The PDK used here is ASAP7 with modified .lib files: the timing, capacitance and power values were changed, while the .lef, .gds and wire RC files are unchanged. All results below are for the modified .lib, and differ from what the original PDK gives.

==> src/rtl/mem_arb_if.sv <==
// mem_arb_if: bundle for the mem_arb shared SRAM port.
// Requester side: p0_*/p1_* request fields in, gnt/rvalid out, shared rdata.
// Memory side: m_addr/m_wdata/m_wen to the SRAM, m_rdata back from it.
// lock_err pulses when a held lock times out.
// master = requesters + SRAM environment, slave = the arbiter.
interface mem_arb_if #(
   parameter int unsigned AW = 8,
   parameter int unsigned DW = 8
);
   logic          p0_req;
   logic          p0_we;
   logic          p0_lock;
   logic [AW-1:0] p0_addr;
   logic [DW-1:0] p0_wdata;
   logic          p0_gnt;
   logic          p0_rvalid;

   logic          p1_req;
   logic          p1_we;
   logic          p1_lock;
   logic [AW-1:0] p1_addr;
   logic [DW-1:0] p1_wdata;
   logic          p1_gnt;
   logic          p1_rvalid;

   logic [DW-1:0] rdata;
   logic [AW-1:0] m_addr;
   logic [DW-1:0] m_wdata;
   logic          m_wen;
   logic [DW-1:0] m_rdata;
   logic          lock_err;

   modport master (
      output p0_req, p0_we, p0_lock, p0_addr, p0_wdata,
      output p1_req, p1_we, p1_lock, p1_addr, p1_wdata,
      output m_rdata,
      input  p0_gnt, p0_rvalid, p1_gnt, p1_rvalid,
      input  rdata, m_addr, m_wdata, m_wen, lock_err
   );

   modport slave (
      input  p0_req, p0_we, p0_lock, p0_addr, p0_wdata,
      input  p1_req, p1_we, p1_lock, p1_addr, p1_wdata,
      input  m_rdata,
      output p0_gnt, p0_rvalid, p1_gnt, p1_rvalid,
      output rdata, m_addr, m_wdata, m_wen, lock_err
   );
endinterface

==> src/rtl/mem_arb.sv <==
// mem_arb: two-port arbiter sharing the single SRAM data port between the
// MIPS core (port 0) and the debug/DMA loader (port 1).
// One access per cycle; SRAM address/write data/write enable are registered,
// read data returns two cycles after the grant. A granted access with lock=1
// makes that port the owner; only the owner is granted until it issues an
// unlocked access or LOCK_MAX cycles pass without an owner grant.
// Ports:
//   clk  - clock, rising edge
//   rst  - asynchronous, active-high reset
//   bus  - mem_arb_if.slave: p0_*/p1_* request/grant/rvalid, shared rdata,
//          SRAM side m_addr/m_wdata/m_wen/m_rdata, lock_err pulse
// Build macro: MEM_ARB_RR_EN defined -> round-robin on conflicts;
//   undefined -> fixed priority, port 0 wins.
module mem_arb #(
   parameter int unsigned AW       = 8,
   parameter int unsigned DW       = 8,
   parameter int unsigned LOCK_MAX = 16
) (
   input logic      clk,
   input logic      rst,
   mem_arb_if.slave bus
);
   localparam int unsigned CW = $clog2(LOCK_MAX + 1);

   typedef enum logic [1:0] {
      OWN_NONE = 2'd0,
      OWN_P0   = 2'd1,
      OWN_P1   = 2'd2
   } owner_t;

   owner_t        owner_q, owner_nx;
   logic [CW-1:0] cnt_q, cnt_nx;
   logic          lock_err_nx;
   logic          gnt0, gnt1, any_gnt;
   logic          g_we, g_lock;
   logic [AW-1:0] g_addr;
   logic [DW-1:0] g_wdata;
`ifdef MEM_ARB_RR_EN
   logic          last_q, last_nx;
`endif

   logic [AW-1:0] m_addr_q;
   logic [DW-1:0] m_wdata_q;
   logic          m_wen_q;
   logic          rd0_q, rd1_q;
   logic          rvalid0_q, rvalid1_q;
   logic [DW-1:0] rdata_q;
   logic          lock_err_q;

   // Owner / lock-timeout state register
   always_ff @(posedge clk or posedge rst) begin
      if (rst) begin
         owner_q <= OWN_NONE;
         cnt_q   <= '0;
`ifdef MEM_ARB_RR_EN
         last_q  <= 1'b1;
`endif
      end else begin
         owner_q <= owner_nx;
         cnt_q   <= cnt_nx;
`ifdef MEM_ARB_RR_EN
         last_q  <= last_nx;
`endif
      end
   end

   // Grant selection and next owner / timeout state
   always_comb begin
      owner_nx    = owner_q;
      cnt_nx      = cnt_q;
      lock_err_nx = 1'b0;
      gnt0        = 1'b0;
      gnt1        = 1'b0;
`ifdef MEM_ARB_RR_EN
      last_nx     = last_q;
`endif

      unique case (owner_q)
         OWN_P0: gnt0 = bus.p0_req;
         OWN_P1: gnt1 = bus.p1_req;
         default: begin
            if (bus.p0_req && bus.p1_req) begin
`ifdef MEM_ARB_RR_EN
               // port other than the last winner takes the conflict
               gnt0 = last_q;
               gnt1 = ~last_q;
`else
               gnt0 = 1'b1;
`endif
            end else begin
               gnt0 = bus.p0_req;
               gnt1 = bus.p1_req;
            end
         end
      endcase

      any_gnt = gnt0 | gnt1;
      g_we    = gnt1 ? bus.p1_we    : bus.p0_we;
      g_lock  = gnt1 ? bus.p1_lock  : bus.p0_lock;
      g_addr  = gnt1 ? bus.p1_addr  : bus.p0_addr;
      g_wdata = gnt1 ? bus.p1_wdata : bus.p0_wdata;

      if (any_gnt) begin
         if (g_lock) begin
            owner_nx = gnt1 ? OWN_P1 : OWN_P0;
            cnt_nx   = '0;
         end else if (owner_q != OWN_NONE) begin
            // while owned only the owner is granted, so this is its release
            owner_nx = OWN_NONE;
            cnt_nx   = '0;
         end
`ifdef MEM_ARB_RR_EN
         last_nx = gnt1;
`endif
      end else if (owner_q != OWN_NONE) begin
         // timeout fires on the edge the count would reach LOCK_MAX
         if (cnt_q == CW'(LOCK_MAX - 1)) begin
            owner_nx    = OWN_NONE;
            cnt_nx      = '0;
            lock_err_nx = 1'b1;
         end else begin
            cnt_nx = cnt_q + CW'(1);
         end
      end
   end

   // SRAM command and read-return pipeline
   always_ff @(posedge clk or posedge rst) begin
      if (rst) begin
         m_addr_q   <= '0;
         m_wdata_q  <= '0;
         m_wen_q    <= 1'b0;
         rd0_q      <= 1'b0;
         rd1_q      <= 1'b0;
         rvalid0_q  <= 1'b0;
         rvalid1_q  <= 1'b0;
         rdata_q    <= '0;
         lock_err_q <= 1'b0;
      end else begin
         m_wen_q <= any_gnt & g_we;
         if (any_gnt) begin
            m_addr_q  <= g_addr;
            m_wdata_q <= g_wdata;
         end
         rd0_q     <= gnt0 & ~bus.p0_we;
         rd1_q     <= gnt1 & ~bus.p1_we;
         rvalid0_q <= rd0_q;
         rvalid1_q <= rd1_q;
         if (rd0_q | rd1_q) rdata_q <= bus.m_rdata;
         lock_err_q <= lock_err_nx;
      end
   end

   assign bus.p0_gnt    = gnt0;
   assign bus.p1_gnt    = gnt1;
   assign bus.p0_rvalid = rvalid0_q;
   assign bus.p1_rvalid = rvalid1_q;
   assign bus.rdata     = rdata_q;
   assign bus.m_addr    = m_addr_q;
   assign bus.m_wdata   = m_wdata_q;
   assign bus.m_wen     = m_wen_q;
   assign bus.lock_err  = lock_err_q;
endmodule

==> src/flat_wrapper.sv <==
// flat-port wrapper written by rule: the top's interface ports become plain ports
module mem_arb_flat 
#(
   parameter int unsigned AW       = 8,
   parameter int unsigned DW       = 8,
   parameter int unsigned LOCK_MAX = 16
)
  (clk, rst, bus_p0_req, bus_p0_we, bus_p0_lock, bus_p0_addr, bus_p0_wdata, bus_p1_req, bus_p1_we, bus_p1_lock, bus_p1_addr, bus_p1_wdata, bus_m_rdata, bus_p0_gnt, bus_p0_rvalid, bus_p1_gnt, bus_p1_rvalid, bus_rdata, bus_m_addr, bus_m_wdata, bus_m_wen, bus_lock_err);
  mem_arb_if #(.AW(AW), .DW(DW)) bus_i ();
  input logic clk;
  input logic rst;
  input wire logic [$bits(bus_i.p0_req)-1:0] bus_p0_req;
  input wire logic [$bits(bus_i.p0_we)-1:0] bus_p0_we;
  input wire logic [$bits(bus_i.p0_lock)-1:0] bus_p0_lock;
  input wire logic [$bits(bus_i.p0_addr)-1:0] bus_p0_addr;
  input wire logic [$bits(bus_i.p0_wdata)-1:0] bus_p0_wdata;
  input wire logic [$bits(bus_i.p1_req)-1:0] bus_p1_req;
  input wire logic [$bits(bus_i.p1_we)-1:0] bus_p1_we;
  input wire logic [$bits(bus_i.p1_lock)-1:0] bus_p1_lock;
  input wire logic [$bits(bus_i.p1_addr)-1:0] bus_p1_addr;
  input wire logic [$bits(bus_i.p1_wdata)-1:0] bus_p1_wdata;
  input wire logic [$bits(bus_i.m_rdata)-1:0] bus_m_rdata;
  output wire logic [$bits(bus_i.p0_gnt)-1:0] bus_p0_gnt;
  output wire logic [$bits(bus_i.p0_rvalid)-1:0] bus_p0_rvalid;
  output wire logic [$bits(bus_i.p1_gnt)-1:0] bus_p1_gnt;
  output wire logic [$bits(bus_i.p1_rvalid)-1:0] bus_p1_rvalid;
  output wire logic [$bits(bus_i.rdata)-1:0] bus_rdata;
  output wire logic [$bits(bus_i.m_addr)-1:0] bus_m_addr;
  output wire logic [$bits(bus_i.m_wdata)-1:0] bus_m_wdata;
  output wire logic [$bits(bus_i.m_wen)-1:0] bus_m_wen;
  output wire logic [$bits(bus_i.lock_err)-1:0] bus_lock_err;
  assign bus_i.p0_req = bus_p0_req;
  assign bus_i.p0_we = bus_p0_we;
  assign bus_i.p0_lock = bus_p0_lock;
  assign bus_i.p0_addr = bus_p0_addr;
  assign bus_i.p0_wdata = bus_p0_wdata;
  assign bus_i.p1_req = bus_p1_req;
  assign bus_i.p1_we = bus_p1_we;
  assign bus_i.p1_lock = bus_p1_lock;
  assign bus_i.p1_addr = bus_p1_addr;
  assign bus_i.p1_wdata = bus_p1_wdata;
  assign bus_i.m_rdata = bus_m_rdata;
  assign bus_p0_gnt = bus_i.p0_gnt;
  assign bus_p0_rvalid = bus_i.p0_rvalid;
  assign bus_p1_gnt = bus_i.p1_gnt;
  assign bus_p1_rvalid = bus_i.p1_rvalid;
  assign bus_rdata = bus_i.rdata;
  assign bus_m_addr = bus_i.m_addr;
  assign bus_m_wdata = bus_i.m_wdata;
  assign bus_m_wen = bus_i.m_wen;
  assign bus_lock_err = bus_i.lock_err;
  mem_arb #(.AW(AW), .DW(DW), .LOCK_MAX(LOCK_MAX)) u_core (.clk(clk), .rst(rst), .bus(bus_i));
endmodule
==> config.mk <==
export PLATFORM = asap7
export DESIGN_NAME = mem_arb_flat
export DESIGN_NICKNAME = d
export VERILOG_FILES = /design/src/rtl/mem_arb_if.sv /design/src/rtl/mem_arb.sv /design/src/flat_wrapper.sv
export SDC_FILE = /design/constraint.sdc
export NUM_CORES = 1
export LEC_CHECK = 0
export BUFFER_PORTS_ARGS = -buffer_cell BUFx4_ASAP7_75t_R
export CAP_MARGIN = 0
export CORE_MARGIN = 1
export CORE_UTILIZATION = 25
export CORNER = TC
export DETAILED_ROUTE_END_ITERATION = 6
export PLACE_DENSITY_LB_ADDON = 0.05
export SLEW_MARGIN = 20
export SYNTH_ARGS = -nofsm -noshare
export SYNTH_HDL_FRONTEND = slang
export SYNTH_SLANG_ARGS = --single-unit
export TC_NLDM_LIB_FILES = /design/modified/asap7sc7p5t_AO_RVT_TT_nldm_211120.lib /design/modified/asap7sc7p5t_INVBUF_RVT_TT_nldm_220122.lib /design/modified/asap7sc7p5t_OA_RVT_TT_nldm_211120.lib /design/modified/asap7sc7p5t_SIMPLE_RVT_TT_nldm_211120.lib /design/modified/asap7sc7p5t_SEQ_RVT_TT_nldm_220123.lib
==> constraint.sdc <==
# times in ps, capacitances in fF
create_clock -name clk -period 179 [get_ports clk]
set_input_delay 8.95 -clock clk [delete_from_list [all_inputs] [get_ports clk]]
set_output_delay 8.95 -clock clk [all_outputs]
set_load 5 [all_outputs]
==> asap7_excerpts/config.mk <==
# Some lines of asap7/config.mk
# A value set with ?= is a default, which the design's own settings replace.
export DONT_USE_CELLS          = *x1p*_ASAP7* *xp*_ASAP7*
export DONT_USE_CELLS          += SDF* ICG*
export MIN_ROUTING_LAYER       ?= M2
export MIN_CLK_ROUTING_LAYER   ?= M4
export MAX_ROUTING_LAYER       ?= M7
==> asap7_excerpts/tech.lef <==
# Some lines of asap7/lef/asap7_tech_1x_201209.lef
LAYER M2
  TYPE ROUTING ;
  DIRECTION HORIZONTAL ;
  WIDTH 0.018 ;
  PITCH 0.045 0.036 ;
END M2
LAYER M3
  TYPE ROUTING ;
  DIRECTION VERTICAL ;
  PITCH 0.036 ;
  WIDTH 0.018 ;
END M3
LAYER M4
  TYPE ROUTING ;
  DIRECTION HORIZONTAL ;
  PITCH 0.048 ;
  WIDTH 0.024 ;
END M4
LAYER M5
  TYPE ROUTING ;
  DIRECTION VERTICAL ;
  PITCH 0.048 ;
  WIDTH 0.024 ;
END M5
LAYER M6
  TYPE ROUTING ;
  DIRECTION HORIZONTAL ;
  PITCH 0.064 ;
  WIDTH 0.032 ;
END M6
LAYER M7
  TYPE ROUTING ;
  DIRECTION VERTICAL ;
  PITCH 0.064 ;
  WIDTH 0.032 ;
  TYPE ROUTING ;
  DIRECTION VERTICAL ;
END M7
# Some lines of asap7/lef/asap7sc7p5t_28_R_1x_220121a.lef
SITE asap7sc7p5t
  CLASS CORE ;
  SIZE 0.054 BY 0.270 ;
END asap7sc7p5t
==> asap7_excerpts/setRC.tcl <==
# Some lines of asap7/setRC.tcl
# Resistance in kohm and capacitance in fF, per um of wire. Final timing uses extracted values instead.
set_layer_rc -layer M2 -resistance 4.62311E-02 -capacitance 1.84542E-01
set_layer_rc -layer M3 -resistance 3.63251E-02 -capacitance 1.53955E-01
set_layer_rc -layer M4 -resistance 2.03083E-02 -capacitance 1.89434E-01
set_layer_rc -layer M5 -resistance 1.93005E-02 -capacitance 1.71593E-01
set_layer_rc -layer M6 -resistance 1.18619E-02 -capacitance 1.76146E-01
set_layer_rc -layer M7 -resistance 1.25311E-02 -capacitance 1.47030E-01
set_wire_rc -signal -resistance 3.23151E-02 -capacitance 1.73323E-01
set_wire_rc -clock -resistance 5.13971E-02 -capacitance 1.44549E-01
==> asap7_excerpts/modified/cells.lib <==
/* Modified .lib (not the original ASAP7 values) */
/* Excerpt of the modified library that the flow read. It holds, for a selection of cell families,
   the type with the most instances after synthesis (run 1). Some cells of the worst setup path
   after synthesis (run 1) are included. Delay tables are given for some arcs of that path, cut to
   the rows and columns near its slews and loads. Where several tables fit an arc's edges, the
   slowest sets its delay; tables that set no delay on this path are left out. Further tables are
   examples, with their first few index points only. All files have the units and conditions of the
   first. Other cells, attributes and tables are omitted. */
/* /design/modified/asap7sc7p5t_AO_RVT_TT_nldm_211120.lib (modified) */
library (asap7sc7p5t_AO_RVT_TT_nldm_211120) {
  delay_model : table_lookup;
  capacitive_load_unit (1,ff);
  leakage_power_unit : "1pW";
  time_unit : "1ps";
  voltage_unit : "1V";
  input_threshold_pct_fall : 50;
  input_threshold_pct_rise : 50;
  nom_voltage : 0.7;
  output_threshold_pct_fall : 50;
  output_threshold_pct_rise : 50;
  slew_lower_threshold_pct_fall : 10;
  slew_lower_threshold_pct_rise : 10;
  slew_upper_threshold_pct_fall : 90;
  slew_upper_threshold_pct_rise : 90;
  lu_table_template (delay_template_7x7_x1) {
    variable_1 : input_net_transition;
    variable_2 : total_output_net_capacitance;
  }
  power_lut_template (power_template_7x7_x1) {
    variable_1 : input_transition_time;
    variable_2 : total_output_net_capacitance;
  }
  cell (AO222x2_ASAP7_75t_R) {
    area : 0.17496;
    leakage_power () {
      value : 451.218;
    }
    pin (Y) {
      direction : output;
      function : "(A1 * A2) + (B1 * B2) + (C1 * C2)";
      max_capacitance : 92.16;
      timing () {
        related_pin : "A2";
        timing_sense : positive_unate;
        timing_type : combinational;
        when : "(A1 * B1 * !B2 * C1 * !C2)";
        cell_fall (delay_template_7x7_x1) {
          index_1 ("5, 10, 20");
          index_2 ("1.44, 2.88");
          values ( \
            "38.3277, 42.2216", \
            "39.4911, 43.4081", \
            "41.4654, 45.3674" \
          );
        }
      }
      internal_power () {
        related_pin : "C2";
        when : "(!A1 * !A2 * !B1 * !B2 * C1)";
        rise_power (power_template_7x7_x1) {
          index_1 ("5, 10");
          index_2 ("1.44, 2.88");
          values ( \
            "0.143127, 0.149318", \
            "0.141347, 0.147251" \
          );
        }
      }
    }
    pin (A1) {
      direction : input;
      capacitance : 0.476724;
      rise_capacitance : 0.470464;
      fall_capacitance : 0.476724;
    }
    pin (A2) {
      direction : input;
      capacitance : 0.447759;
      rise_capacitance : 0.447754;
      fall_capacitance : 0.447759;
    }
    pin (B1) {
      direction : input;
      capacitance : 0.473626;
      rise_capacitance : 0.467854;
      fall_capacitance : 0.473626;
    }
    pin (B2) {
      direction : input;
      capacitance : 0.43417;
      rise_capacitance : 0.43417;
      fall_capacitance : 0.433074;
    }
    pin (C1) {
      direction : input;
      capacitance : 0.512555;
      rise_capacitance : 0.512555;
      fall_capacitance : 0.511772;
    }
    pin (C2) {
      direction : input;
      capacitance : 0.474835;
      rise_capacitance : 0.474835;
      fall_capacitance : 0.468579;
    }
  }
}
/* /design/modified/asap7sc7p5t_INVBUF_RVT_TT_nldm_220122.lib (modified) */
library (asap7sc7p5t_INVBUF_RVT_TT_nldm_211120) {
  lu_table_template (delay_template_7x7_x1) {
    variable_1 : input_net_transition;
    variable_2 : total_output_net_capacitance;
  }
  power_lut_template (power_template_7x7_x1) {
    variable_1 : input_transition_time;
    variable_2 : total_output_net_capacitance;
  }
  cell (BUFx12f_ASAP7_75t_R) {
    area : 0.26244;
    pin (Y) {
      direction : output;
      function : "A";
      max_capacitance : 368.64;
      timing () {
        related_pin : "A";
        timing_sense : positive_unate;
        timing_type : combinational;
        cell_fall (delay_template_7x7_x1) {
          index_1 ("5, 10, 20");
          index_2 ("5.76, 11.52, 23.04");
          values ( \
            "13.8151, 15.8216, 19.1685", \
            "15.4032, 17.4151, 20.7785", \
            "18.3791, 20.3836, 23.7238" \
          );
        }
      }
    }
    pin (A) {
      direction : input;
      capacitance : 1.82745;
      rise_capacitance : 1.82745;
      fall_capacitance : 1.8263;
    }
  }
  cell (BUFx2_ASAP7_75t_R) {
    area : 0.0729;
    leakage_power () {
      value : 362.893;
    }
    pin (Y) {
      direction : output;
      function : "A";
      max_capacitance : 92.16;
    }
    pin (A) {
      direction : input;
      capacitance : 0.416738;
      rise_capacitance : 0.416738;
      fall_capacitance : 0.416699;
    }
  }
  cell (INVx1_ASAP7_75t_R) {
    area : 0.04374;
    leakage_power () {
      value : 94.1322;
    }
    pin (Y) {
      direction : output;
      function : "!A";
      max_capacitance : 46.08;
      internal_power () {
        related_pin : "A";
        rise_power (power_template_7x7_x1) {
          index_1 ("5, 10, 20");
          index_2 ("0.72, 1.44, 2.88");
          values ( \
            "0.102124, 0.104796, 0.106601", \
            "0.0976391, 0.10016, 0.100932", \
            "0.0960666, 0.0976601, 0.100828" \
          );
        }
      }
    }
    pin (A) {
      direction : input;
      capacitance : 0.483544;
      rise_capacitance : 0.483544;
      fall_capacitance : 0.483325;
    }
  }
  cell (INVx6_ASAP7_75t_R) {
    area : 0.11664;
    pin (Y) {
      direction : output;
      function : "!A";
      max_capacitance : 368.64;
      timing () {
        related_pin : "A";
        timing_sense : negative_unate;
        timing_type : combinational;
        cell_fall (delay_template_7x7_x1) {
          index_1 ("5, 10, 20");
          index_2 ("5.76, 11.52");
          values ( \
            "4.67901, 6.94597", \
            "5.92321, 8.11874", \
            "7.70364, 10.575" \
          );
        }
      }
    }
    pin (A) {
      direction : input;
      capacitance : 2.7163;
      rise_capacitance : 2.7163;
      fall_capacitance : 2.71551;
    }
  }
}
/* /design/modified/asap7sc7p5t_OA_RVT_TT_nldm_211120.lib (modified) */
library (asap7sc7p5t_OA_RVT_TT_nldm_211120) {
  lu_table_template (delay_template_7x7_x1) {
    variable_1 : input_net_transition;
    variable_2 : total_output_net_capacitance;
  }
  cell (OA222x2_ASAP7_75t_R) {
    area : 0.17496;
    leakage_power () {
      value : 362.809;
    }
    pin (Y) {
      direction : output;
      function : "(A1 * B1 * C1) + (A1 * B1 * C2) + (A1 * B2 * C1) + (A1 * B2 * C2) + (A2 * B1 * C1) + (A2 * B1 * C2) + (A2 * B2 * C1) + (A2 * B2 * C2)";
      max_capacitance : 92.16;
      timing () {
        related_pin : "A1";
        timing_sense : positive_unate;
        timing_type : combinational;
        cell_rise (delay_template_7x7_x1) {
          index_1 ("5, 10, 20");
          index_2 ("1.44, 2.88, 5.76");
          values ( \
            "30.2632, 34.4216, 41.2461", \
            "31.5115, 35.6769, 42.4942", \
            "34.1529, 38.3153, 45.116" \
          );
        }
      }
    }
    pin (A1) {
      direction : input;
      capacitance : 0.488929;
      rise_capacitance : 0.488831;
      fall_capacitance : 0.488929;
    }
    pin (A2) {
      direction : input;
      capacitance : 0.452707;
      rise_capacitance : 0.447058;
      fall_capacitance : 0.452707;
    }
    pin (B1) {
      direction : input;
      capacitance : 0.452016;
      rise_capacitance : 0.452016;
      fall_capacitance : 0.446664;
    }
    pin (B2) {
      direction : input;
      capacitance : 0.414097;
      rise_capacitance : 0.413328;
      fall_capacitance : 0.414097;
    }
    pin (C1) {
      direction : input;
      capacitance : 0.45524;
      rise_capacitance : 0.45524;
      fall_capacitance : 0.449219;
    }
    pin (C2) {
      direction : input;
      capacitance : 0.427605;
      rise_capacitance : 0.427605;
      fall_capacitance : 0.427296;
    }
  }
}
/* /design/modified/asap7sc7p5t_SIMPLE_RVT_TT_nldm_211120.lib (modified) */
library (asap7sc7p5t_SIMPLE_RVT_TT_nldm_211120) {
  lu_table_template (delay_template_7x7_x1) {
    variable_1 : input_net_transition;
    variable_2 : total_output_net_capacitance;
  }
  cell (AND2x2_ASAP7_75t_R) {
    area : 0.08748;
    leakage_power () {
      value : 344.508;
    }
    pin (Y) {
      direction : output;
      function : "(A * B)";
      max_capacitance : 92.16;
      timing () {
        related_pin : "A";
        timing_sense : positive_unate;
        timing_type : combinational;
        cell_rise (delay_template_7x7_x1) {
          index_1 ("5, 10");
          index_2 ("1.44, 2.88, 5.76");
          values ( \
            "13.9313, 16.5003, 20.9635", \
            "14.7997, 17.3609, 21.8414" \
          );
        }
      }
    }
    pin (A) {
      direction : input;
      capacitance : 0.410827;
      rise_capacitance : 0.410827;
      fall_capacitance : 0.399588;
    }
    pin (B) {
      direction : input;
      capacitance : 0.447374;
      rise_capacitance : 0.447121;
      fall_capacitance : 0.447374;
    }
  }
  cell (MAJx2_ASAP7_75t_R) {
    area : 0.13122;
    leakage_power () {
      value : 353.954;
    }
    pin (Y) {
      direction : output;
      function : "(A * B) + (A * C) + (B * C)";
      max_capacitance : 92.16;
      timing () {
        related_pin : "B";
        timing_sense : positive_unate;
        timing_type : combinational;
        when : "(!A * C)";
        cell_rise (delay_template_7x7_x1) {
          index_1 ("10, 20");
          index_2 ("1.44, 2.88");
          values ( \
            "25.0535, 28.6859", \
            "28.1053, 31.7211" \
          );
        }
      }
    }
    pin (A) {
      direction : input;
      capacitance : 0.519928;
      rise_capacitance : 0.519611;
      fall_capacitance : 0.519928;
    }
    pin (B) {
      direction : input;
      capacitance : 0.981108;
      rise_capacitance : 0.97333;
      fall_capacitance : 0.981108;
    }
    pin (C) {
      direction : input;
      capacitance : 0.834339;
      rise_capacitance : 0.834339;
      fall_capacitance : 0.833615;
    }
  }
  cell (NAND2x1_ASAP7_75t_R) {
    area : 0.08748;
    leakage_power () {
      value : 117.694;
    }
    pin (Y) {
      direction : output;
      function : "(!A) + (!B)";
      max_capacitance : 46.08;
      timing () {
        related_pin : "A";
        timing_sense : negative_unate;
        timing_type : combinational;
        cell_rise (delay_template_7x7_x1) {
          index_1 ("5, 10");
          index_2 ("0.72, 1.44, 2.88");
          values ( \
            "6.84889, 8.80526, 12.621", \
            "7.98105, 10.0016, 13.8047" \
          );
        }
      }
    }
    pin (A) {
      direction : input;
      capacitance : 0.92087;
      rise_capacitance : 0.92087;
      fall_capacitance : 0.887193;
    }
    pin (B) {
      direction : input;
      capacitance : 0.921008;
      rise_capacitance : 0.919624;
      fall_capacitance : 0.921008;
    }
  }
  cell (NOR2x1_ASAP7_75t_R) {
    area : 0.08748;
    leakage_power () {
      value : 110.785;
    }
    pin (Y) {
      direction : output;
      function : "(!A * !B)";
      max_capacitance : 46.08;
      timing () {
        related_pin : "A";
        timing_sense : negative_unate;
        timing_type : combinational;
        cell_rise (delay_template_7x7_x1) {
          index_1 ("5, 10, 20");
          index_2 ("0.72, 1.44");
          values ( \
            "5.7926, 7.54369", \
            "6.73104, 8.49596", \
            "8.22103, 10.1849" \
          );
        }
      }
    }
    pin (A) {
      direction : input;
      capacitance : 0.851156;
      rise_capacitance : 0.819182;
      fall_capacitance : 0.851156;
    }
    pin (B) {
      direction : input;
      capacitance : 0.864603;
      rise_capacitance : 0.864603;
      fall_capacitance : 0.862503;
    }
  }
  cell (OR2x6_ASAP7_75t_R) {
    area : 0.17496;
    pin (Y) {
      direction : output;
      function : "(A) + (B)";
      max_capacitance : 184.32;
      timing () {
        related_pin : "B";
        timing_sense : positive_unate;
        timing_type : combinational;
        cell_rise (delay_template_7x7_x1) {
          index_1 ("10, 20");
          index_2 ("2.88, 5.76");
          values ( \
            "12.7631, 14.3517", \
            "14.8906, 16.4687" \
          );
        }
      }
    }
    pin (A) {
      direction : input;
      capacitance : 0.772738;
      rise_capacitance : 0.772738;
      fall_capacitance : 0.772266;
    }
    pin (B) {
      direction : input;
      capacitance : 0.762219;
      rise_capacitance : 0.7454;
      fall_capacitance : 0.762219;
    }
  }
  cell (OR3x1_ASAP7_75t_R) {
    area : 0.08748;
    leakage_power () {
      value : 169.913;
    }
    pin (Y) {
      direction : output;
      function : "(A) + (B) + (C)";
      max_capacitance : 46.08;
    }
    pin (A) {
      direction : input;
      capacitance : 0.449547;
      rise_capacitance : 0.449547;
      fall_capacitance : 0.447953;
    }
    pin (B) {
      direction : input;
      capacitance : 0.420327;
      rise_capacitance : 0.411725;
      fall_capacitance : 0.420327;
    }
    pin (C) {
      direction : input;
      capacitance : 0.420544;
      rise_capacitance : 0.411139;
      fall_capacitance : 0.420544;
    }
  }
  cell (TIEHIx1_ASAP7_75t_R) {
    area : 0.04374;
    leakage_power () {
      value : 1.80628;
    }
    pin (H) {
      direction : output;
      function : "1";
    }
  }
}
/* /design/modified/asap7sc7p5t_SEQ_RVT_TT_nldm_220123.lib (modified) */
library (asap7sc7p5t_SEQ_RVT_TT_nldm_220123) {
  lu_table_template (delay_template_7x7) {
    variable_1 : input_net_transition;
    variable_2 : total_output_net_capacitance;
  }
  power_lut_template (passive_power_template_7x1) {
    variable_1 : input_transition_time;
  }
  cell (DFFASRHQNx1_ASAP7_75t_R) {
    area : 0.37908;
    leakage_power () {
      value : 608.851;
    }
    pin (QN) {
      direction : output;
      function : "IQN";
      max_capacitance : 46.08;
      timing () {
        related_pin : "CLK";
        timing_sense : non_unate;
        timing_type : rising_edge;
        cell_fall (delay_template_7x7) {
          index_1 ("5, 10");
          index_2 ("1.44, 2.88");
          values ( \
            "60.4583, 69.9047", \
            "62.2522, 71.7032" \
          );
        }
      }
    }
    pin (CLK) {
      direction : input;
      capacitance : 0.513818;
      rise_capacitance : 0.513818;
      fall_capacitance : 0.511817;
      internal_power () {
        when : "(!D * !RESETN * !SETN * !QN)";
        rise_power (passive_power_template_7x1) {
          index_1 ("5, 10");
          values ( \
            "0.320417, 0.31693" \
          );
        }
      }
    }
    pin (D) {
      direction : input;
      capacitance : 0.623464;
      rise_capacitance : 0.623464;
      fall_capacitance : 0.620218;
    }
    pin (RESETN) {
      direction : input;
      capacitance : 0.821167;
      rise_capacitance : 0.821167;
      fall_capacitance : 0.81843;
    }
    pin (SETN) {
      direction : input;
      capacitance : 1.19819;
      rise_capacitance : 1.19574;
      fall_capacitance : 1.19819;
    }
    ff (IQN,IQNN) {
      clear : "!SETN";
      clocked_on : "CLK";
      next_state : "!D";
      preset : "!RESETN";
    }
  }
}
# results with the modified .lib
# == Use of the excerpt's cells after synthesis (run 1) ==
# synth_cells_by_type
lib_cell,count,area_um2
INVx1,40,1.750
DFFASRHQNx1,37,14.026
AO222x2,12,2.100
NOR2x1,10,0.875
NAND2x1,7,0.612
BUFx2,6,0.437
OA222x2,4,0.700
AND2x2,4,0.350
OR3x1,3,0.262
BUFx12f,1,0.262
OR2x6,1,0.175
MAJx2,1,0.131
INVx6,1,0.117
TIEHIx1,1,0.044
other types (14),32,3.426
all cells,160,25.267

# == Worst setup path after synthesis (run 1), arc by arc ==
# No wires, ideal clock.
# synth_launch
path_type,register to register
launch_clk_at_ps,0.0
# synth_path_arcs
lib_cell,pins,edges,input_transition_ps,output_load_fF,cell_delay_ps,t_out_ps
DFFASRHQNx1,CLK to QN,rise to fall,0.0,2.78,67.5,67.5
INVx2,A to Y,fall to rise,39.0,2.33,12.5,80.0
MAJx2,B to Y,rise to rise,14.2,1.16,25.6,105.6
OR2x6,B to Y,rise to rise,11.5,4.50,14.0,119.5
INVx6,A to Y,rise to fall,7.5,3.51,4.4,124.0
BUFx12f,A to Y,fall to fall,4.3,9.03,14.7,138.7
AO222x2,A2 to Y,fall to fall,9.0,0.62,37.0,175.8
# synth_capture
arrival_ps,175.8
required_time_ps,170.0
setup_slack_ps,-5.8

# results with the modified .lib
==> impl_metrics.tcl, run 1 <==
set metrics [dict create \
    status "finished, violations left" \
    violations "negative setup slack" \
    yosysTopAreaCellShare 0.555 \
    coreArea_um2 97.1 \
    cts_buffer_depth 2 \
    final_hold_viol_count 0 \
    switching_share 0.339 \
    synth_commonest_cells "INVx1 (40), DFFASRHQNx1 (37), AO222x2 (12)" \
    max_freq_mhz 4910 \
    peakVddDrop_mv 4.34 \
    cellPowerDensity_nw_per_um2 16600 \
    syn_avg_cell_area_um2 0.158 \
    cts_made_buffers 5 \
    max_cap_viol_count 0 \
    p_sw_w 0.000253 \
    placedInstanceArea_um2 36.2 \
    rsz0062_at_grt "true" \
    grt_pass1_vias 2236 \
    synthDistinctLibCells 28 \
    grt_max_degree 38 \
    dieHeight_um 12.1 \
    antenna_cells 0 \
    crit_type "register to primary output" \
    die_x_um 12.1 \
    cp.required_ps 170 \
    path_cells "BUFx3, MAJx2, OR2x6, INVx8, BUFx12f" \
    synth_seq_area_share 0.555 \
    portBuffers 77 \
    power_frac_comb 0.412 \
    setup.worst_path.start_class "register" \
    clk_pin_slew_ps 31 \
    hpwlAfterDp_um 438 \
    finalNetCount 424 \
    grt_pass1_wl_um 1050 \
    period_share 1.14 \
    synth_most_common_cell "INVx1" \
    arrival_ps 195 \
    dieArea_um2 145 \
    fin_area_um2 44.9 \
    yosys.area.top_type "DFFASRHQNx1" \
    cpLargestDelayFamily "flip-flops" \
    rows 36 \
    p_seq_frac 0.414 \
    routed_wl_um 681 \
    htree_num_levels 2 \
    fin_skew_ps 4.84 \
    clk_latency_ps 44 \
    slew_headroom 0.665 \
    start_util 0.260 \
    crit_buf_inv 3 \
    drive_above_1_share 0.597 \
    setup_viol 21 \
    worst-slew-pin-transition_ps 107 \
    intPower_w 0.000493 \
    numClockSinks 37 \
    hold_class "input pin to register" \
    cp-end-kind "primary output" \
    netlist_top_cells_area "DFFASRHQNx1 (56%), AO222x2 (8.3%), INVx1 (6.9%), AO21x1 (3.5%), NOR2x1 (3.5%)" \
    wire_per_inst_um 1.52 \
    root_buffer "BUFx2" \
    firstDrtPassIters 4 \
    synth_flop_cell "DFFASRHQNx1" \
    area_growth_pct 77.6 \
    io_pins 78 \
    yosysWarnings 1 \
    leakage_nw 79.7 \
    hold_slack_ps 3.81 \
    overflow 0 \
    drv_slew 0 \
    cts_tree "built" \
    worst_path_max_delay_cell "DFFASRHQNx1" \
    finalCriticalPeriod_ps 204 \
    gp_congestion 0.486 \
    synth_cells 160 \
    async_flop_share 1.00 \
    cp_max_fo 2 \
    setup_ws_ps -24.8 \
    track_usage 0.0562 \
    syn_area_um2 25.3 \
    final_core_util 0.462 \
    dpl_worst_slack_ps -4.41 \
    avgViaCountPerCell 5.29 \
    max_stage_delay_ps 69 \
    yosys_register_bits 37 \
    power.share.clock 0.174 \
    vias 2375 \
    ant_nets 0 \
    setup_tns_ps -327 \
    drc_errors 0 \
    drtIter0Drc 43 \
]
==> path summary, 6_finish.rpt <==
check	slack, ps	to	from	cells past startpoint
setup / recovery	-25	bus_p1_gnt	u_core.owner_q[1]	5
hold / removal	4	u_core.bus.m_wdata[7]	bus_p0_wdata[7]	3
setup reg to reg	-23	u_core.bus.m_wdata[2]	u_core.owner_q[0]	6
hold reg to reg	44	u_core.bus.p1_rvalid	u_core.rd1_q	1
max in group asynchronous	140	u_core.bus.m_addr[6]	rst	4
min in group asynchronous	6	u_core.bus.rdata[6]	rst	4
==> power by group through the flow <==
stage / sequential (W) / clock, W / combinational (W)
finish: 0.000309 / 0.000130 / 0.000308
floorplan: 0.000315 / 0 / 0.000177
detailed placement: 0.000317 / 0 / 0.000262
CTS: 0.000309 / 0.000136 / 0.000296
global placement: 0.000317 / 0 / 0.000263
global route: 0.000311 / 0.000142 / 0.000322
==> area by class of cell <==
class	instances	area, um2
flip-flops and latches	37	14.0
clock inverters	2	0.146
multi-input cells	68	8.02
clock buffers	6	0.481
fillers	525	52.2
repair buffers	185	16.5
well taps	72	2.10
tie cells	37	1.62
inverters	42	2.00
==> kinds of logic after synthesis <==
kind of cell    after synthesis  share of synthesized area
buf+inv                      54                      0.130
compound gates               38                      0.203
flops                        37                      0.555
simple gates                 29                      0.104
fa+ha+maj                     1                    0.00519
other cells                   1                    0.00173
==> layer usage <==
| layer | up-vias | global-route usage | routed length, um |
|---|---|---|---|
| M4 | 45 | 0.0209 | 37 |
| M1 | 927 | - | - |
| M2 | 1295 | 0.124 | 278 |
| M5 | 0 | 0.0253 | 42 |
| M6 | 0 | 0 | 0 |
| M3 | 108 | 0.107 | 322 |
| M7 | - | 0 | 0 |
==> flip-flops by register name, summed over array words and instances, names as in the netlist <==
name	count
u_core.bus.lock_err	1
u_core.bus.m_addr	8
u_core.bus.m_wdata	8
u_core.bus.m_wen	1
u_core.bus.p0_rvalid	1
u_core.bus.p1_rvalid	1
u_core.bus.rdata	8
u_core.cnt_q	5
u_core.owner_q	2
u_core.rd0_q	1
u_core.rd1_q	1
==> worst reg2reg max path: stages (launching register included) <==
cell and delay, ps:
DFFASRHQNx1 79, INVx2 11, MAJx2 24, OR2x6 14, BUFx3 13, BUFx6f 13
OA222x2 30
==> placed cells by master, fill, tap and decap left out, drive strengths merged <==
cell and count:
AND2 4, AND3 2, AND4 1, AO21 10
AO221 1, AO222 12, AO32 4, AOI21 1
BUF 191, DFFASRHQN 37, INV 44, MAJ 1
NAND2 7, NOR2 10, OA21 2, OA211 2
OA22 1, OA222 4, OAI22 1, OR2 2
OR3 3, TIEHI 37
==> what timing repair did <==
item                                    4_1_cts  5_1_grt
gates resized for setup                      10        5
endpoints found under the setup margin       22       25
pin swaps                                     6       15
setup buffers                                 3        9
hold buffers                                 76       15
hold endpoints to repair                     69       12
==> through the flow <==
step / power, W / instances
2_1_floorplan: 0.000491 / 196
3_3_place_gp: 0.000579 / 341
3_5_place_dp: 0.000579 / 341
4_1_cts: 0.000742 / 428
5_1_grt: 0.000776 / 449
6_report: 0.000746 / 449
Note: power is estimated with default switching activity, not from simulation.
==> run 2, diff against run 1 <==
CORE_MARGIN = default   (was 1)
TNS_END_PERCENT = 5   (was default)
# results with the modified .lib
==> run 2 against run 1 <==
Net effect:
- routed wire length grew 0.44%
- die area is the same
- critical endpoint is now u_core.bus.m_addr[5]
- the run ends with negative hold slack, negative setup slack unresolved
- cell count shrank 0.22%
- clock power grew 16%
- global-route usage grew 0.29 points
- flip-flop and latch count is the same
- utilization is essentially flat
- sequential power is essentially flat
- count of clock-buffer cells in the layout is the same
- combinational power is essentially flat
- clock skew shrank 0.35 ps
==> impl_metrics.tcl, run 2 (synthesis gave the netlist of run 1 again) <==
set metrics [dict create \
    ant_nets 0 \
    fill_cells 559 \
    final_hold_viol_count 2 \
    dieArea_um2 145 \
    coreArea_um2 97.1 \
    layout.cells.non_filler 448 \
    antenna_cells 0 \
    hold_class "input pin to async pin" \
    critical_path.endpoint "u_core.bus.m_addr[5]" \
    grt_max_degree 38 \
    layout_common_cells "BUFx2 (98), BUFx4 (75), INVx1 (39)" \
    cp.required_ps 209 \
    hold_slack_ps -1.73 \
    area_growth_pct 77.6 \
    drive_above_1_share 0.596 \
    max_cap_viol_count 0 \
    track_usage 0.0591 \
    finalCriticalPeriod_ps 205 \
    cellPowerDensity_nw_per_um2 17100 \
    wire_per_inst_um 1.53 \
    numClockSinks 37 \
    peakVddDrop_mv 4.59 \
    dieHeight_um 12.1 \
    reg2reg_depth 6 \
    cp-startpoint "u_core.owner_q[0]" \
    dpl_worst_slack_ps -2.87 \
    cp_max_fo 13 \
    r2r_start "u_core.owner_q[0]" \
    start_util 0.260 \
    drv_slew 0 \
    clk_latency_ps 45 \
    vias 2347 \
    overflow 0 \
    root_buffer "BUFx2" \
    htree_num_levels 2 \
    portBuffers 77 \
    arrival_ps 234 \
    clk_pin_slew_ps 34 \
    grt_pass1_vias 2356 \
    max_freq_mhz 4890 \
    crit_type "register to register" \
    io_pins 78 \
    period_share 1.14 \
    violations "negative hold slack, negative setup slack" \
    gp_congestion 0.484 \
    fin_skew_ps 4.49 \
    rsz0062_at_grt "true" \
    cts_tree "built" \
    hpwlAfterDp_um 452 \
    drtIter0Drc 55 \
    die_x_um 12.1 \
    drc_errors 0 \
    setup_ws_ps -25.6 \
    layout_commonest_cell "BUFx2" \
    setup_viol 25 \
    leakage_nw 79.7 \
    setup.worst_path.start_class "register" \
    firstDrtPassIters 3 \
    slew_headroom 0.590 \
    placedCellCount 342 \
    status "finished, violations left" \
    cts_made_buffers 5 \
    final_core_util 0.462 \
    finalNetCount 423 \
    r2r_slack_ps -26 \
    cts_buffer_depth 2 \
    reg2reg_to "u_core.bus.m_addr[5]" \
    rows 36 \
    avgViaCountPerCell 5.24 \
    cp-end-kind "register" \
    grt_pass1_wl_um 1110 \
    routed_wl_um 684 \
    worst-slew-pin-transition_ps 131 \
]
==> run 2: changes by cell type in the layout (fill, tap and decap cells not counted), sizes merged <==
cell	previous run	this run
BUF	191	190
==> run 2: through the flow <==
stage	power (W)	instance area [um2]	hold slack [ps]	setup TNS (ps)
floorplan	0.000491	26.8	2.88	-30.4
global placement	0.000580	36.3	22.2	-1.40
detailed placement	0.000581	36.3	22.0	-20.8
CTS	0.000768	44.5	0.316	-389
global route	0.000794	44.9	2.65	-571
finish	0.000767	44.9	-1.73	-434
==> run 2: cell type report <==
cell class / instances / area (um2) / area share
clock buffers: 6 / 0.569 / 0.0127
clock inverters: 2 / 0.219 / 0.00487
inverters: 42 / 1.97 / 0.0439
multi-input cells: 68 / 8.02 / 0.179
flip-flops and latches: 37 / 14.0 / 0.313
well taps: 72 / 2.10 / 0.0468
tie cells: 37 / 1.62 / 0.0361
repair buffers: 184 / 16.4 / 0.365
==> run 2: worst max-delay path, cell delays in order, from the launching register on <==
cell and delay (ps):
DFFASRHQNx1 77, INVx2 9, MAJx2 28, OR2x6 17, INVx8 5, BUFx3 22
AO222x2 29
==> run 2: per-layer routing <==
layer / share of wire / routed length [um] / track usage
M3: 0.46 / 318 / 0.113
M7: 0 / 0 / 0
M5: 0.064 / 44 / 0.0278
M6: 0 / 0 / 0
M4: 0.064 / 44 / 0.0204
M2: 0.40 / 277 / 0.129
==> run 2: worst min path at each step <==
stage | from | end | cells after the start
after floorplan | bus_p0_we | u_core.rd0_q | 1
after global placement | bus_p0_we | u_core.rd0_q | 2
after detailed placement | bus_p0_we | u_core.rd0_q | 2
after CTS | bus_p1_addr[5] | u_core.bus.m_addr[5] | 3
after global routing | bus_p0_we | u_core.bus.m_wen | 3
final | rst | u_core.bus.rdata[4] | 4
==> run 2: power by group <==
group / total (W) / internal, W / switching [W]
Combinational: 0.000308 / 0.000158 / 0.000150
Clock: 0.000151 / 0.0000565 / 0.0000943
Sequential: 0.000308 / 0.000291 / 0.0000174
Total: 0.000767 / 0.000505 / 0.000262
==> run 2: repair_timing <==
item / CTS / global route
pin swaps: 6 / 6
setup buffers: 4 / 1
endpoints found under the setup margin: 21 / 24
hold buffers: 91 / 2
resized for setup: 11 / 4
endpoints found under the hold margin: 69 / 2
==> run 3, diff against run 2 <==
REMOVE_ABC_BUFFERS = 1   (was default)
# results with the modified .lib
==> run 3 against run 2 <==
Net effect:
- the run ends with negative setup slack unresolved
- combinational power decreased by 3%
- global-route usage decreased by 0.29 points
- largest cell class unchanged
- design area decreased by 0.88%
- critical path depth decreased by 1
- clock power about the same
- register-to-register slack improved by 10 ps
==> impl_metrics.tcl, run 3 (synthesis gave the netlist of run 1 again) <==
set metrics [dict create \
    grt_pass1_vias 2327 \
    hold_class "input pin to async pin" \
    setup.worst_path.start_class "register" \
    clk_latency_ps 43 \
    die_x_um 12.1 \
    grt_max_degree 38 \
    worst-slew-pin-transition_ps 106 \
    cts_made_buffers 5 \
    rows 36 \
    firstDrtPassIters 3 \
    grt_pass1_wl_um 1070 \
    numClockSinks 37 \
    max_freq_mhz 4990 \
    wire_per_inst_um 1.45 \
    setup_viol 25 \
    cp-end-kind "primary output" \
    layout_common_cells "BUFx2 (98), BUFx4 (75), INVx1 (40)" \
    worst_path_max_delay_cell "DFFASRHQNx1" \
    final_hold_viol_count 0 \
    dieHeight_um 12.1 \
    avgViaCountPerCell 5.17 \
    setup_tns_ps -296 \
    violations "negative setup slack" \
    finalCriticalPeriod_ps 200 \
    leakage_nw 78.7 \
    finalNetCount 420 \
    wl_m3_um 303 \
    placedCellCount 340 \
    root_buffer "BUFx2" \
    arrival_ps 191 \
    dieArea_um2 145 \
    antenna_cells 0 \
    io_pins 78 \
    wl_m2_um 247 \
    ant_nets 0 \
    drc_errors 0 \
    cts_tree "built" \
    cts_buffer_depth 2 \
    start_util 0.260 \
    routed_wl_um 647 \
    period_share 1.12 \
    status "finished, violations left" \
    rsz0062_at_grt "true" \
    gp_congestion 0.513 \
    layout.cells.non_filler 445 \
    htree_num_levels 2 \
    drtIter0Drc 42 \
    area_growth_pct 76.1 \
    vias 2300 \
    fin_skew_ps 3.64 \
    wl_m4_um 59 \
    track_usage 0.0562 \
    portBuffers 77 \
    drv_slew 0 \
    cp_max_fo 2 \
    slew_headroom 0.668 \
    peakVddDrop_mv 4.53 \
    hpwlAfterDp_um 436 \
    crit_type "register to primary output" \
    cellPowerDensity_nw_per_um2 17100 \
    clk_pin_slew_ps 33 \
    max_cap_viol_count 0 \
    setup_ws_ps -21.3 \
    cp.required_ps 170 \
    coreArea_um2 97.1 \
    max_stage_delay_ps 67 \
    layout_commonest_cell "BUFx2" \
    drive_above_1_share 0.587 \
    overflow 0 \
    path_cells "BUFx3, MAJx2, OR2x6, INVx8, BUFx12f" \
]
-- run 3: cell types whose count changed in the layout (fill, tap and decap cells not counted), sizes merged --
cell and change:
BUF -2, INV -1
-- run 3: layout make-up --
class                           count  area [um2]
Fill cell                         515        52.6
Timing Repair Buffer              181        16.1
Sequential cell                    37        14.0
Multi-Input combinational cell     68        7.90
Tap cell                           72        2.10
Inverter                           42        1.95
Tie cell                           37        1.62
Clock buffer                        7       0.685
Clock inverter                      1       0.102
-- run 3: path summary, 6_finish.rpt --
path                       slack, ps         startpoint  cells past startpoint               endpoint
setup reg to reg                 -15  u_core.owner_q[0]                      5   u_core.bus.m_addr[4]
min in group clk                   7          bus_p0_we                      5           u_core.rd0_q
hold reg to reg                   48       u_core.rd0_q                      1   u_core.bus.p0_rvalid
max in group asynchronous        141                rst                      4   u_core.bus.m_addr[6]
setup / recovery                 -21  u_core.owner_q[1]                      5             bus_p1_gnt
hold / removal                     5                rst                      4  u_core.bus.m_wdata[6]
-- run 3: power by group --
group | internal [W] | switching [W]
Combinational | 0.000154 | 0.000146
Clock | 0.0000649 | 0.0000876
Sequential | 0.000291 | 0.0000184
-- run 3: repair_timing --
action,in CTS,in global routing
setup buffers,4,0
resized for setup,8,0
cloned,0,0
endpoints found under the hold margin,67,7
setup endpoints to repair,21,26
pin swaps,12,2
hold buffers,81,12
-- run 3: stage by stage --
step	setup WS [ps]	hold WS [ps]	cell area, um2	util	total power, W
global route	-32.0	3.10	44.5	0.458	0.000792
floorplan	-10.4	2.88	25.5	-	0.000474
finish	-21.3	5.34	44.5	0.458	0.000762
CTS	-24.8	0.323	43.6	0.449	0.000764
detailed placement	-0.894	22.1	36.2	0.372	0.000578
global placement	-0.102	22.3	36.2	0.372	0.000579
-- run 3: metal layers --
layer,vias to the layer above,share of wire,global-route usage
M7,-,0,0
M6,0,0,0
M5,0,0.057,0.0222
M4,38,0.091,0.0304
M3,119,0.47,0.108
M2,1224,0.38,0.116
M1,919,-,-
-- run 3: critical path, delay by kind of cell, from the launching register on --
family	cells	cell delay [ps]
DFF	1	67
buffers and inverters	3	37
adders and majority gates	1	25
and+or+nand+nor	1	17
